===== src/rtl/bin2bcd_display_feed_if.sv =====
// Handshake and data bundle between the ALU side and the BCD converter.
// master drives value/start; slave returns status and the packed BCD word.
interface bin2bcd_display_feed_if;
  logic [15:0] in;
  logic        start;
  logic        busy;
  logic        done;
  logic        ovf;
  logic [15:0] bcd_out;

  modport master (
    output in,
    output start,
    input  busy,
    input  done,
    input  ovf,
    input  bcd_out
  );

  modport slave (
    input  in,
    input  start,
    output busy,
    output done,
    output ovf,
    output bcd_out
  );
endinterface


===== src/rtl/bin2bcd_display_feed.sv =====
// Sequential double-dabble converter feeding the 4-digit display mux.
// Optional BIN2BCD_AUTO_REFRESH_EN: reconvert whenever the input changes.
module bin2bcd_display_feed #(
  parameter int          OVF_MODE    = 0,
  parameter logic [15:0] OVF_PATTERN = 16'hEEEE
) (
  input logic                   Sclk,
  input logic                   reset,
  bin2bcd_display_feed_if.slave bus
);

  typedef enum logic [1:0] {
    IDLE,
    SHIFT,
    FINISH
  } state_t;

  state_t      state;
  logic [15:0] bin_q;
  logic [19:0] scratch;
  logic [19:0] adj;
  logic [4:0]  cnt;
  logic        busy_q;
  logic        done_q;
  logic        ovf_q;
  logic [15:0] bcd_q;
  logic        kick;

`ifdef BIN2BCD_AUTO_REFRESH_EN
  logic [15:0] last_in;

  // Last sampled input, so a changed ALU result retriggers conversion.
  always_ff @(posedge Sclk) begin
    if (reset) begin
      last_in <= 16'h0000;
    end else if (state == IDLE && kick) begin
      last_in <= bus.in;
    end
  end

  assign kick = bus.start | (bus.in != last_in);
`else
  assign kick = bus.start;
`endif

  // Add 3 to every BCD digit >= 5 ahead of the shift.
  always_comb begin
    adj = scratch;
    for (int i = 0; i < 5; i++) begin
      if (scratch[4*i +: 4] >= 4'd5) begin
        adj[4*i +: 4] = scratch[4*i +: 4] + 4'd3;
      end
    end
  end

  // Conversion FSM with registered handshake and result outputs.
  always_ff @(posedge Sclk) begin
    if (reset) begin
      state   <= IDLE;
      bin_q   <= 16'h0000;
      scratch <= 20'h00000;
      cnt     <= 5'd0;
      busy_q  <= 1'b0;
      done_q  <= 1'b0;
      ovf_q   <= 1'b0;
      bcd_q   <= 16'h0000;
    end else begin
      unique case (state)
        IDLE: begin
          done_q <= 1'b0;
          if (kick) begin
            bin_q   <= bus.in;
            scratch <= 20'h00000;
            cnt     <= 5'd0;
            busy_q  <= 1'b1;
            state   <= SHIFT;
          end
        end
        SHIFT: begin
          scratch <= {adj[18:0], bin_q[15]};
          bin_q   <= {bin_q[14:0], 1'b0};
          cnt     <= cnt + 5'd1;
          if (cnt == 5'd15) begin
            state <= FINISH;
          end
        end
        FINISH: begin
          if (scratch[19:16] != 4'h0) begin
            ovf_q <= 1'b1;
            bcd_q <= (OVF_MODE != 0) ? 16'h9999 : OVF_PATTERN;
          end else begin
            ovf_q <= 1'b0;
            bcd_q <= scratch[15:0];
          end
          done_q <= 1'b1;
          busy_q <= 1'b0;
          state  <= IDLE;
        end
        default: begin
          state <= IDLE;
        end
      endcase
    end
  end

  assign bus.busy    = busy_q;
  assign bus.done    = done_q;
  assign bus.ovf     = ovf_q;
  assign bus.bcd_out = bcd_q;

endmodule


===== src/flat_wrapper.sv =====
// flat-port wrapper written by rule: the top's interface ports become plain ports
module bin2bcd_display_feed_flat 
#(
  parameter int          OVF_MODE    = 0,
  parameter logic [15:0] OVF_PATTERN = 16'hEEEE
)
  (Sclk, reset, bus_in, bus_start, bus_busy, bus_done, bus_ovf, bus_bcd_out);
  bin2bcd_display_feed_if bus_i ();
  input logic Sclk;
  input logic reset;
  input wire logic [$bits(bus_i.in)-1:0] bus_in;
  input wire logic [$bits(bus_i.start)-1:0] bus_start;
  output wire logic [$bits(bus_i.busy)-1:0] bus_busy;
  output wire logic [$bits(bus_i.done)-1:0] bus_done;
  output wire logic [$bits(bus_i.ovf)-1:0] bus_ovf;
  output wire logic [$bits(bus_i.bcd_out)-1:0] bus_bcd_out;
  assign bus_i.in = bus_in;
  assign bus_i.start = bus_start;
  assign bus_busy = bus_i.busy;
  assign bus_done = bus_i.done;
  assign bus_ovf = bus_i.ovf;
  assign bus_bcd_out = bus_i.bcd_out;
  bin2bcd_display_feed #(.OVF_MODE(OVF_MODE), .OVF_PATTERN(OVF_PATTERN)) u_core (.Sclk(Sclk), .reset(reset), .bus(bus_i));
endmodule

===== config.mk =====
export PLATFORM = ihp-sg13g2
export DESIGN_NAME = bin2bcd_display_feed_flat
export DESIGN_NICKNAME = d
export VERILOG_FILES = /design/src/rtl/bin2bcd_display_feed_if.sv /design/src/rtl/bin2bcd_display_feed.sv /design/src/flat_wrapper.sv
export SDC_FILE = /design/constraint.sdc
export NUM_CORES = 1
export LEC_CHECK = 0
export ABC_CLOCK_PERIOD_IN_PS = 1700
export BUFFER_PORTS_ARGS = -buffer_cell sg13g2_buf_2
export CAP_MARGIN = 40
export CORE_MARGIN = 24
export CORE_UTILIZATION = 45
export CTS_CLUSTER_SIZE = 8
export DETAILED_ROUTE_END_ITERATION = 10
export HOLD_SLACK_MARGIN = 0.08
export PLACE_DENSITY = 0.72
export SYNTH_ARGS = -nofsm -noshare
export SYNTH_HDL_FRONTEND = slang
export SYNTH_SLANG_ARGS = --single-unit

===== constraint.sdc =====
create_clock -name Sclk -period 1.7 [get_ports Sclk]
set_input_delay 0.17 -clock Sclk [delete_from_list [all_inputs] [get_ports Sclk]]
set_output_delay 0.17 -clock Sclk [all_outputs]
set_load 0.01 [all_outputs]

# == Yosys cells after proc, flatten, opt, wreduce, memory -nomap -nowiden ==
# Cells that the tools add are included.
# totals
out_inout_bits,19
register_bits,62
inputBits,19
word_cells,50
# op_classes
reduce_logical,7
n_mux,19
n_addsub,6
magnitude_cmp,5
eq_ne,5
# op_table
cell,count
$pmux W20 S2,1
$mux W16,2
$pmux W16 S2,1
$ge A4 B3 Y1 const B,5
$mux W20,1
$add A4 B2 Y4 const B,4
$mux W4,4
$pmux W5 S2,1
$reduce_and A2 Y1,3
$add A5 B1 Y5 const B,1
$eq A5 B4 Y1 const B,1
$mux W5,1
$mux W2,2
$pmux W1 S2,2
$pmux W2 S2,1
$reduce_bool A2 Y1,2
$reduce_bool A4 Y1,1
$add A3 B2 Y3 const B,1
$mux W3,1
$eq A2 B1 Y1 const B,1
$eq A2 B2 Y1 const B,1
$logic_not A2 Y1,1
$mux W1,2
$ne A2 B1 Y1 const B,1
$ne A2 B2 Y1 const B,1

# == Depth between registers and ports, before layout ==
# Gate-level depths: netlist of run 1.
# logic_depth
ltp_word,3
ltp_mapped,6
mapped_depth_nobuf,4

# == Worst setup path before layout of run 1 ==
# Ideal clock, no wire load.
# synth_timing
kind,reg-to-reg
start,reg u_core.state[0]
end,reg u_core.scratch[18]
synth_period_minus_slack_ns,0.875
t_arrival_ns,0.747
setup_slack_ns,0.825
n_path_buf,1
stages_incl_launch_ff,5
path_cell_list,dfrbpq_1 -> nor2b_2 -> nand2b_1 -> buf_4 -> o21ai_1
# synth_between
elab_chain_len,3
word_cells_on_any_way,6
# synth_rtl
element,line,rtl
"start, declared",bin2bcd_display_feed.sv:18,state_t state;
"start signal, assigned",bin2bcd_display_feed.sv:59,state <= IDLE;
"start signal, assigned",bin2bcd_display_feed.sv:76,state <= SHIFT;
"start signal, assigned",bin2bcd_display_feed.sv:84,state <= FINISH;
$eq A2 B1 Y1 or $logic_not A2 Y1 (tied branches),bin2bcd_display_feed.sv:68,unique case (state)
$reduce_bool A2 Y1 (no line) or $ne A2 B2 Y1 (tied branches),--,
$reduce_and A2 Y1 (no line),--,
"end signal, assigned",bin2bcd_display_feed.sv:80,"scratch <= {adj[18:0], bin_q[15]};"
"end, declared",bin2bcd_display_feed.sv:20,logic [19:0] scratch;
# Several ways; a longest one is shown, not always the timed one.
# A chain may end at the register's enable or synchronous reset.

# == Worst setup path in the final report of run 1 ==
# layout_timing
start,reg u_core.state[1]
end,reg u_core.bin_q[1]
# layout_between
elab_chain_len,3
word_cells_on_any_way,6
# layout_rtl
element,line,rtl
$eq A2 B1 Y1 or $logic_not A2 Y1 (tied branches),bin2bcd_display_feed.sv:68,
$reduce_bool A2 Y1 (no line) or $ne A2 B2 Y1 (tied branches),--,
$reduce_and A2 Y1 (no line),--,
"end signal, assigned",bin2bcd_display_feed.sv:72,bin_q <= bus.in;
"end signal, assigned",bin2bcd_display_feed.sv:81,"bin_q <= {bin_q[14:0], 1'b0};"
"end, declared",bin2bcd_display_feed.sv:19,logic [15:0] bin_q;
# Several ways; a longest one is shown, not always the timed one.

==> flow_metrics.env, run 1 <==
export IMPL_switching_share_pct=15.43
export IMPL_synth_area_leaders="dfrbpq_1 56%, nor2_1 8.4%, o21ai_1 4.3%, nor3_1 3.8%, a21oi_1 3.7%"
export IMPL_worstSetupPathType="reg2reg"
export IMPL_setup_viol=0
export IMPL_clk_path_buf_depth=2
export IMPL_post_drt_wl_per_cell_um=21.17
export IMPL_synth_top_cell_area_share_pct=55.79
export IMPL_dp_hpwl_mm=7.189
export IMPL_ios=38
export IMPL_numCtsBuffers=17
export IMPL_firstDrtPassIters=4
export IMPL_holdWs_ns=0.1317
export IMPL_hold_violations=0
export IMPL_core_area_um2=11630
export IMPL_antenna_found_initial=0
export IMPL_cts_max_level=4
export IMPL_cts_tree="done"
export IMPL_yosysSeqAreaShare_pct=55.79
export IMPL_yosys_area_top_type="dfrbpq_1"
export IMPL_r2r_start="u_core.state[1]$_SDFFE_PP0P_"
export IMPL_r2r_slack_ns=0.43
export IMPL_seqPwrFrac_pct=61.6
export IMPL_yosysUniqueCellTypes=28
export IMPL_p_int_mw=2.792
export IMPL_worstSetupEndpoint="u_core.bin_q[1]$_SDFFE_PP0P_"
export IMPL_worstPathArrival_ns=1.45
export IMPL_comb_power_share_pct=4.6
export IMPL_fillers=655
export IMPL_critPathCaptureType="register"
export IMPL_root_buffer="buf_4"
export IMPL_design_area_um2=6751
export IMPL_clock_latency_ns=0.34
export IMPL_tightestPinTransition_ns=0.3942
export IMPL_powerDensity_nw_per_um2=489.0
export IMPL_ir_drop_mv=3.514
export IMPL_required_ns=1.88
export IMPL_final_setup_tns_ns=0
export IMPL_overflow=0
export IMPL_drive_above_1_share_pct=12.91
export IMPL_slew_violations=0
export IMPL_rows=28
export IMPL_well_tap_count=0
export IMPL_final_nets=476
export IMPL_worst_setup_path_start_kind="register"
export IMPL_diodes=0
export IMPL_grt_start_max_net_pins=17
export IMPL_wl_mm=9.676
export IMPL_finClkSkew_ns=0.009896
export IMPL_die_x_um=158
export IMPL_rr_worst_depth=5
export IMPL_final_common_cell="nor2_1"
export IMPL_fp_dieH_um=158
export IMPL_ant_nets=0
export IMPL_drt_iter0_markers=158
export IMPL_p_clk_share_pct=33.9
export IMPL_layout_common_cells="63 x nor2_1, 62 x dfrbpq_1, 62 x tiehi, 37 x buf_2"
export IMPL_hold_path_class="in2reg"
export IMPL_cts_resized=0
export IMPL_gp_congestion=0.4620
export IMPL_fmax_mhz=786.3
export IMPL_fp_dieArea_um2=24960
export IMPL_timing_final_crit_share_pct=74.81
export IMPL_syn_area_um2=5445
export IMPL_area_delta_synth_final_pct=23.99
export IMPL_synth_cells=327
export IMPL_status="complete, but fails checks"
export IMPL_num_vias=2487
export IMPL_timing_rr_end="u_core.bin_q[1]$_SDFFE_PP0P_"
export IMPL_drc_errors=0
export IMPL_io_buffers=37
export IMPL_grtUsageTotal_pct=5.661
export IMPL_power_switching_uw=509.5
export IMPL_synth_seq_cells=62
export IMPL_rsz0062_at_grt="no"
export IMPL_slew_headroom_pct=84.28
export IMPL_grt_pass1_vias=2527
export IMPL_grt_pass1_wl_mm=15.65
export IMPL_drv_cap=0
export IMPL_initial_core_util_pct=46.80
export IMPL_p_leak_nw=336.2
export IMPL_yosys_warnings=1
export IMPL_place_area_um2=6202
export IMPL_critPathLaunch="u_core.state[1]$_SDFFE_PP0P_"
export IMPL_drv_fanout=1
export IMPL_path_max_fanout=8
export IMPL_failed_checks="max-fanout violations"
export IMPL_via_per_inst=5.442
export IMPL_finalCriticalPeriod_ns=1.272
export IMPL_cts_sinks=62
export IMPL_synth_avg_cell_area_um2=16.65
export IMPL_cts_reportedPaths_clkPinSlew_ns=0.03
## cells in the mapped netlist, drive strengths merged
cell type	n
nand4	1
and2	1
a21oi	23
nand2b	8
nand3	7
nand2	27
nor2b	5
and3	1
xnor2	4
nor2	63
mux2	8
buf	17
a22oi	16
nor4	4
tiehi	1
o21ai	26
nor3	24
or2	6
inv	15
dfrbpq	62
a221oi	8
## critical path, stage by stage (launching register included)
cell,delay (ns)
dfrbpq_1,0.26
nand2b_1,0.19
buf_1,0.24
buf_1,0.22
nand2_1,0.09
a221oi_1,0.14
## final cells by class
type,count,area [um2],area share (%)
sequential,62,3037,44.99
multi-input combinational,232,2145,31.77
timing repair buffer,67,635.0,9.406
tie,62,450.0,6.665
clock buffer,17,391.9,5.805
inverter,15,81.65,1.209
clock inverter,2,10.89,0.1612
## through the flow
step | total power, mW | worst slack [ns] | util, % | cells
after floorplan | 2.146 | 0.8255 | - | 388
after global placement | 2.183 | 0.4941 | 53.31 | 429
after detailed placement | 2.186 | 0.4461 | 53.31 | 429
after CTS | 3.321 | 0.4328 | 58.03 | 457
after global routing | 3.412 | 0.2705 | 58.03 | 457
final | 3.301 | 0.4283 | 58.03 | 457
## cell families (layout without fill, tap and decap cells)
group,count (synthesis),count (layout),share of synthesized area [%]
and+or+nand+nor,147,147,22.06
AOI/OAI and AO/OA,73,73,13.59
DFF,62,62,55.79
buffers and inverters,32,101,4.699
muxes,8,8,2.666
xor gates and xnor gates,4,4,1.066
other,1,62,0.1333
## worst min-delay path by stage
stage,start,endpoint,depth (start not counted)
after floorplan,u_core.cnt[4]$_SDFFE_PP0P_,u_core.state[1]$_SDFFE_PP0P_,1
after global placement,u_core.cnt[4]$_SDFFE_PP0P_,u_core.state[1]$_SDFFE_PP0P_,1
after detailed placement,u_core.cnt[4]$_SDFFE_PP0P_,u_core.state[1]$_SDFFE_PP0P_,1
after CTS,bus_in[9],u_core.bin_q[9]$_SDFFE_PP0P_,4
after global routing,bus_in[10],u_core.bin_q[10]$_SDFFE_PP0P_,4
final,bus_in[12],u_core.bin_q[12]$_SDFFE_PP0P_,4
## power groups by stage
stage	sequential (mW)	clock [mW]	combinational (mW)
floorplan	2.05	0	0.0992
global placement	2.05	0	0.132
detailed placement	2.05	0	0.134
CTS	2.03	1.14	0.147
global route	2.03	1.21	0.171
finish	2.03	1.12	0.150
## flip-flops by register name, indices dropped and copies added, names as in the netlist
signal              cells
u_core.cnt              5
u_core.bus.ovf          1
u_core.bin_q           16
u_core.scratch         20
u_core.bus.busy         1
u_core.state            2
u_core.bus.bcd_out     16
u_core.bus.done         1
## timing repair
action / CTS / global route
hold endpoints to repair: 9 / 0
hold buffers: 9 / 0
setup buffers: 0 / 0
## per-layer routing
metal | part of all wire [%] | vias to the layer above | track usage (%) | wire length, um
Metal5 | 0 | - | 0 | 0
Metal4 | 1.2 | 0 | 0 | 114
Metal3 | 42 | 33 | 8.678 | 4071
Metal2 | 57 | 1079 | 14.65 | 5490
Metal1 | - | 1375 | - | -
Power figures use the tool's default switching activity.
==> inputs of run 2 (changes only) <==
- ABC_AREA: not set -> 1
- ABC_CLOCK_PERIOD_IN_PS: 1700 -> 1050
- PLACE_DENSITY: 0.72 -> 0.75
- clock period: 1.7 -> 1.05 ns (I/O delays scaled with it)
==> run 2 against run 1 <==
The run still ends with max-fanout violations unresolved; worst hold slack gained 0.16 ns; non-clock buffer count up 18; largest cell class unchanged; sequential share of layout area shrank 1.8 points; combinational power rose by 90%; wire length is 0.63% lower; count of clock-buffer cells in the layout is the same; fmax grew 30%; flip-flop and latch count stayed put; largest power group unchanged; clock skew decreased by 0.0055 ns; synthesized cell count rose by 6.4%.
==> flow_metrics.env, run 2 <==
export IMPL_worstSetupPathType="reg2reg"
export IMPL_rsz0062_at_grt="yes"
export IMPL_use_metal3_pct=9.019
export IMPL_syn_area_um2=5378
export IMPL_layout_common_cells="86 x nand2_1, 62 x dfrbpq_1, 62 x tiehi, 45 x o21ai_1, 43 x buf_2"
export IMPL_tightestPinTransition_ns=0.1919
export IMPL_area_delta_synth_final_pct=30.74
export IMPL_largest_reg_flops=20
export IMPL_clk_path_buf_depth=2
export IMPL_worstPathArrival_ns=1.19
export IMPL_die_x_um=157.3
export IMPL_cts_sinks=62
export IMPL_well_tap_count=0
export IMPL_drv_cap=0
export IMPL_holdWs_ns=0.2903
export IMPL_failed_checks="max-fanout violations"
export IMPL_drv_fanout=1
export IMPL_rows=28
export IMPL_metal2_usage_pct=14.45
export IMPL_io_buffers=37
export IMPL_p_total_mw=5.373
export IMPL_antenna_found_initial=0
export IMPL_initial_core_util_pct=46.63
export IMPL_via_per_inst=5.132
export IMPL_ant_nets=0
export IMPL_grt_busiest_layer="Metal2"
export IMPL_ios=38
export IMPL_pre_cts_ws_ns=0.02034
export IMPL_min_path_cells=2
export IMPL_post_route_util_pct=60.97
export IMPL_post_drt_wl_per_cell_um=19.23
export IMPL_grt_start_max_net_pins=17
export IMPL_grtUsageTotal_pct=5.712
export IMPL_clock_latency_ns=0.33
export IMPL_path_max_fanout=8
export IMPL_synth_area_leaders="dfrbpq_1 56%, nand2_1 12%, o21ai_1 7.6%, a21oi_1 5.2%, inv_1 3.9%"
export IMPL_powerDensity_nw_per_um2=764.3
export IMPL_fp_dieArea_um2=24750
export IMPL_diodes=0
export IMPL_dpl_cell_count=461
export IMPL_finClkSkew_ns=0.004349
export IMPL_synth_flop_cell="dfrbpq_1"
export IMPL_timing_final_crit_share_pct=93.15
export IMPL_worstHoldEndpoint="u_core.bin_q[9]$_SDFFE_PP0P_"
export IMPL_finalCriticalPeriod_ns=0.9781
export IMPL_yosys_area_top_type="dfrbpq_1"
export IMPL_num_vias=2566
export IMPL_overflow=0
export IMPL_timing_rr_end="u_core.bus.bcd_out[9]$_SDFFE_PP0P_"
export IMPL_p_leak_nw=318.7
export IMPL_hold_violations=0
export IMPL_cts_max_level=4
export IMPL_top_register="u_core.scratch"
export IMPL_gp_congestion=0.4787
export IMPL_drt_iter0_markers=135
export IMPL_drive_above_1_share_pct=15.40
export IMPL_fp_dieH_um=157.3
export IMPL_rr_worst_depth=7
export IMPL_cts_reportedPaths_clkPinSlew_ns=0.03
export IMPL_wl_metal2_mm=5.304
export IMPL_yosysSeqAreaShare_pct=56.48
export IMPL_yosysUniqueCellTypes=22
export IMPL_wl_metal3_mm=4.201
export IMPL_place_area_um2=6287
export IMPL_min_from="u_core.bin_q[9]$_SDFFE_PP0P_"
export IMPL_cts_tree="done"
export IMPL_r2r_slack_ns=0.07
export IMPL_critPathCaptureType="register"
export IMPL_root_buffer="buf_4"
export IMPL_r2r_start="u_core.state[0]$_SDFFE_PP0P_"
export IMPL_synth_seq_cells=62
export IMPL_dp_hpwl_mm=7.164
export IMPL_wl_mm=9.615
export IMPL_fmax_mhz=1022
export IMPL_yosysMostFrequentCell="nand2_1"
export IMPL_firstDrtPassIters=4
export IMPL_fin_ws_ns=0.07190
export IMPL_finalNonFillerCells=500
export IMPL_yosys_warnings=1
export IMPL_grt_pass1_wl_mm=15.66
export IMPL_core_area_um2=11530
export IMPL_use_metal4_pct=0
export IMPL_slew_violations=0
export IMPL_hold_path_class="reg2reg"
export IMPL_worst_setup_path_start_kind="register"
export IMPL_wl_metal4_um=109
export IMPL_ir_drop_mv=9.742
export IMPL_required_ns=1.26
export IMPL_synthTopCellsByCount="87 x nand2_1, 62 x dfrbpq_1, 45 x o21ai_1"
export IMPL_design_area_um2=7031
export IMPL_final_setup_tns_ns=0
export IMPL_setup_viol=0
export IMPL_synth_cells=348
export IMPL_slew_headroom_pct=92.35
export IMPL_status="complete, but fails checks"
export IMPL_numCtsBuffers=17
export IMPL_drc_errors=0
export IMPL_final_common_cell="nand2_1"
export IMPL_synth_avg_cell_area_um2=15.45
export IMPL_final_nets=519
export IMPL_synth_top_cell_area_share_pct=56.48
export IMPL_grt_pass1_vias=2633
==> run 2: logic make-up (layout without fill, tap and decap cells) <==
family / Yosys count / after routing / share of synthesized area [%]
flops: 62 / 62 / 56.48
buf+inv: 54 / 145 / 6.478
simple gates: 138 / 138 / 20.31
other cells: 1 / 62 / 0.1350
compound gates: 88 / 88 / 15.24
xor+xnor: 5 / 5 / 1.350
==> run 2: per-layer routing <==
metal / vias up / share of wire [%]
Metal3: 30 / 44
Metal5: - / 0
Metal4: 0 / 1.1
Metal1: 1422 / -
Metal2: 1114 / 55
==> run 2: critical path, cell delays in order, from the launching register on <==
cell and delay, ns:
dfrbpq_1 0.22, inv_1 0.06, nand2_1 0.09, inv_1 0.07
nor2_2 0.11, buf_2 0.16, a22oi_1 0.09, nand2_1 0.05
==> run 2: layout make-up <==
class / instances / area, um2
Fill cell: 622 / 4502
Tie cell: 62 / 450.0
Inverter: 41 / 228.6
Timing Repair Buffer: 85 / 912.6
Sequential cell: 62 / 3037
Multi-Input combinational cell: 231 / 1999
Clock inverter: 2 / 10.89
Clock buffer: 17 / 391.9
==> run 2: where the power goes <==
part	total [mW]	internal (mW)	switching [mW]
Sequential	3.29	3.27	0.0217
Combinational	0.285	0.125	0.159
Clock	1.80	1.15	0.646
==> run 2: worst max-delay path by stage <==
stage	start	endpoint	slack (ns)	cells past startpoint
after floorplan	u_core.state[0]$_SDFFE_PP0P_	u_core.bus.bcd_out[0]$_SDFFE_PP0P_	0.13	7
after global placement	u_core.scratch[16]$_SDFFE_PP0P_	u_core.bus.bcd_out[0]$_SDFFE_PP0P_	0.03	7
after detailed placement	u_core.scratch[16]$_SDFFE_PP0P_	u_core.bus.bcd_out[4]$_SDFFE_PP0P_	0.02	7
after CTS	u_core.state[0]$_SDFFE_PP0P_	u_core.bus.bcd_out[5]$_SDFFE_PP0P_	0.01	7
after global routing	u_core.state[1]$_SDFFE_PP0P_	u_core.scratch[17]$_SDFFE_PP0P_	-0.02	7
final	u_core.state[0]$_SDFFE_PP0P_	u_core.bus.bcd_out[9]$_SDFFE_PP0P_	0.07	7
==> run 2: what timing repair did <==
item	CTS	global route
setup buffers	0	2
resized for setup	0	10
hold endpoints to repair	20	0
hold buffers	18	0
endpoints found under the setup margin	0	31
==> inputs of run 3 (changes only) <==
- HOLD_SLACK_MARGIN: 0.08 -> 0.12
- RECOVER_POWER: not set -> 25
==> run 3 against run 2 <==
The run still ends with max-fanout violations unresolved; fmax barely moved; clock skew barely moved; global-route usage did not move; critical path type unchanged; largest power group unchanged; largest cell class unchanged; sequential share of layout area rose by 0.19 points; via count rose by 0.47%; die area did not move; combinational power barely moved; critical endpoint unchanged; non-clock buffer count did not move; count of clock-buffer cells in the layout did not move.
==> flow_metrics.env, run 3 (synthesized netlist as in run 2, its figures left out) <==
export IMPL_required_ns=1.26
export IMPL_finalCriticalPeriod_ns=0.9781
export IMPL_slew_headroom_pct=92.35
export IMPL_wl_mm=9.613
export IMPL_worstPathArrival_ns=1.19
export IMPL_grt_pass1_wl_mm=15.66
export IMPL_clock_latency_ns=0.33
export IMPL_grtUsageTotal_pct=5.712
export IMPL_ant_nets=0
export IMPL_multi_input_area_um2=1999
export IMPL_fmax_mhz=1022
export IMPL_via_per_inst=5.156
export IMPL_post_drt_wl_per_cell_um=19.23
export IMPL_min_from="u_core.bin_q[9]$_SDFFE_PP0P_"
export IMPL_grt_pass1_vias=2633
export IMPL_ir_drop_mv=9.993
export IMPL_comb_power_share_pct=5.3
export IMPL_final_nets=519
export IMPL_hold_violations=0
export IMPL_ios=38
export IMPL_drc_errors=0
export IMPL_numCtsBuffers=17
export IMPL_grt_start_max_net_pins=17
export IMPL_worstSetupPathType="reg2reg"
export IMPL_fp_dieH_um=157.3
export IMPL_switching_share_pct=15.37
export IMPL_cts_tree="done"
export IMPL_top_register="u_core.scratch"
export IMPL_drv_cap=0
export IMPL_worstHoldEndpoint="u_core.bin_q[9]$_SDFFE_PP0P_"
export IMPL_well_tap_count=0
export IMPL_drv_fanout=1
export IMPL_rsz0062_at_grt="yes"
export IMPL_finalNonFillerCells=500
export IMPL_cts_sinks=62
export IMPL_antenna_found_initial=0
export IMPL_final_setup_tns_ns=0
export IMPL_final_common_cell="nand2_1"
export IMPL_path_max_fanout=8
export IMPL_r2r_start="u_core.state[0]$_SDFFE_PP0P_"
export IMPL_fp_dieArea_um2=24750
export IMPL_failed_checks="max-fanout violations"
export IMPL_die_x_um=157.3
export IMPL_tightestPinTransition_ns=0.1917
export IMPL_layout_common_cells="86 x nand2_1, 62 x dfrbpq_1, 62 x tiehi, 45 x o21ai_1, 40 x inv_1"
export IMPL_io_buffers=37
export IMPL_status="complete, but fails checks"
export IMPL_dp_hpwl_mm=7.164
export IMPL_overflow=0
export IMPL_seqCellArea_um2=3037
export IMPL_clk_path_buf_depth=2
export IMPL_initial_core_util_pct=46.63
export IMPL_p_leak_nw=318.0
export IMPL_critPathCaptureType="register"
export IMPL_timing_final_crit_share_pct=93.15
export IMPL_cts_reportedPaths_clkPinSlew_ns=0.03
export IMPL_min_path_cells=2
export IMPL_power_switching_uw=825.6
export IMPL_largest_reg_flops=20
export IMPL_seqPwrFrac_pct=61.3
export IMPL_drive_above_1_share_pct=12.00
export IMPL_finClkSkew_ns=0.004327
export IMPL_p_int_mw=4.546
export IMPL_timing_rr_end="u_core.bus.bcd_out[9]$_SDFFE_PP0P_"
export IMPL_root_buffer="buf_4"
export IMPL_core_area_um2=11530
export IMPL_rr_worst_depth=7
export IMPL_drt_iter0_markers=142
export IMPL_gp_congestion=0.4787
export IMPL_cts_max_level=4
export IMPL_fillers=629
export IMPL_slew_violations=0
export IMPL_firstDrtPassIters=4
export IMPL_worst_setup_path_start_kind="register"
export IMPL_dpl_cell_count=461
export IMPL_num_vias=2578
export IMPL_rows=28
export IMPL_r2r_slack_ns=0.07
export IMPL_diodes=0
export IMPL_powerDensity_nw_per_um2=767.4
export IMPL_p_clk_share_pct=33.4
export IMPL_area_delta_synth_final_pct=30.16
export IMPL_setup_viol=0
export IMPL_hold_path_class="reg2reg"
-- run 3: cell count changes in the layout (fill, tap and decap cells not counted) --
cell   previous run  this run
buf_1            19        36
buf_2            43        26
-- run 3: metal layers --
| layer | share of wire [%] | wire length (um) | global-route usage (%) |
|---|---|---|---|
| Metal2 | 55 | 5254 | 14.45 |
| Metal3 | 44 | 4218 | 9.019 |
| Metal4 | 1.5 | 140 | 0 |
| Metal5 | 0 | 0 | 0 |
-- run 3: critical path: stages (launching register included) --
cell and delay (ns):
dfrbpq_1 0.22, inv_1 0.06, nand2_1 0.09, inv_1 0.07, nor2_2 0.11, buf_2 0.16
a22oi_1 0.09, nand2_1 0.05
-- run 3: worst max path at each step --
stage / startpoint / to / cells after the start / slack [ns]
floorplan: u_core.state[0]$_SDFFE_PP0P_ / u_core.bus.bcd_out[0]$_SDFFE_PP0P_ / 7 / 0.13
global placement: u_core.scratch[16]$_SDFFE_PP0P_ / u_core.bus.bcd_out[0]$_SDFFE_PP0P_ / 7 / 0.03
detailed placement: u_core.scratch[16]$_SDFFE_PP0P_ / u_core.bus.bcd_out[4]$_SDFFE_PP0P_ / 7 / 0.02
CTS: u_core.state[0]$_SDFFE_PP0P_ / u_core.bus.bcd_out[5]$_SDFFE_PP0P_ / 7 / 0.01
global route: u_core.state[1]$_SDFFE_PP0P_ / u_core.scratch[17]$_SDFFE_PP0P_ / 7 / -0.02
finish: u_core.state[0]$_SDFFE_PP0P_ / u_core.bus.bcd_out[9]$_SDFFE_PP0P_ / 7 / 0.07
-- run 3: cell type report --
class | count | share of cell area (%)
clock inverter | 2 | 0.1555
clock buffer | 17 | 5.599
multi-input combinational | 231 | 28.56
sequential | 62 | 43.39
tie | 62 | 6.428
inverter | 41 | 3.266
timing repair buffer | 85 | 12.60
-- run 3: power by group through the flow --
stage,sequential (mW),combinational [mW],clock [mW]
finish,3.29,0.284,1.80
global route,3.29,0.317,1.95
CTS,3.29,0.272,1.83
detailed placement,3.32,0.229,0
global placement,3.32,0.226,0
floorplan,3.32,0.157,0
-- run 3: stage by stage --
step / total power [mW] / worst slack (ns) / instance area (um2) / hold WS (ns) / utilization (%)
after global routing: 5.557 / -0.01818 / 7000 / 0.3149 / 60.70
after global placement: 3.545 / 0.03227 / 6287 / 0.2789 / 54.52
after detailed placement: 3.551 / 0.02034 / 6287 / 0.2825 / 54.52
after CTS: 5.392 / 0.01061 / 6984 / 0.2924 / 60.56
final: 5.372 / 0.07194 / 7000 / 0.2903 / 60.70
after floorplan: 3.473 / 0.1281 / 5821 / 0.2365 / -
-- run 3: what timing repair did --
action,4_1_cts,5_1_grt
setup endpoints to repair,0,31
setup buffers,0,2
gates resized for setup,0,10
endpoints found under the hold margin,25,0
hold buffers,18,0
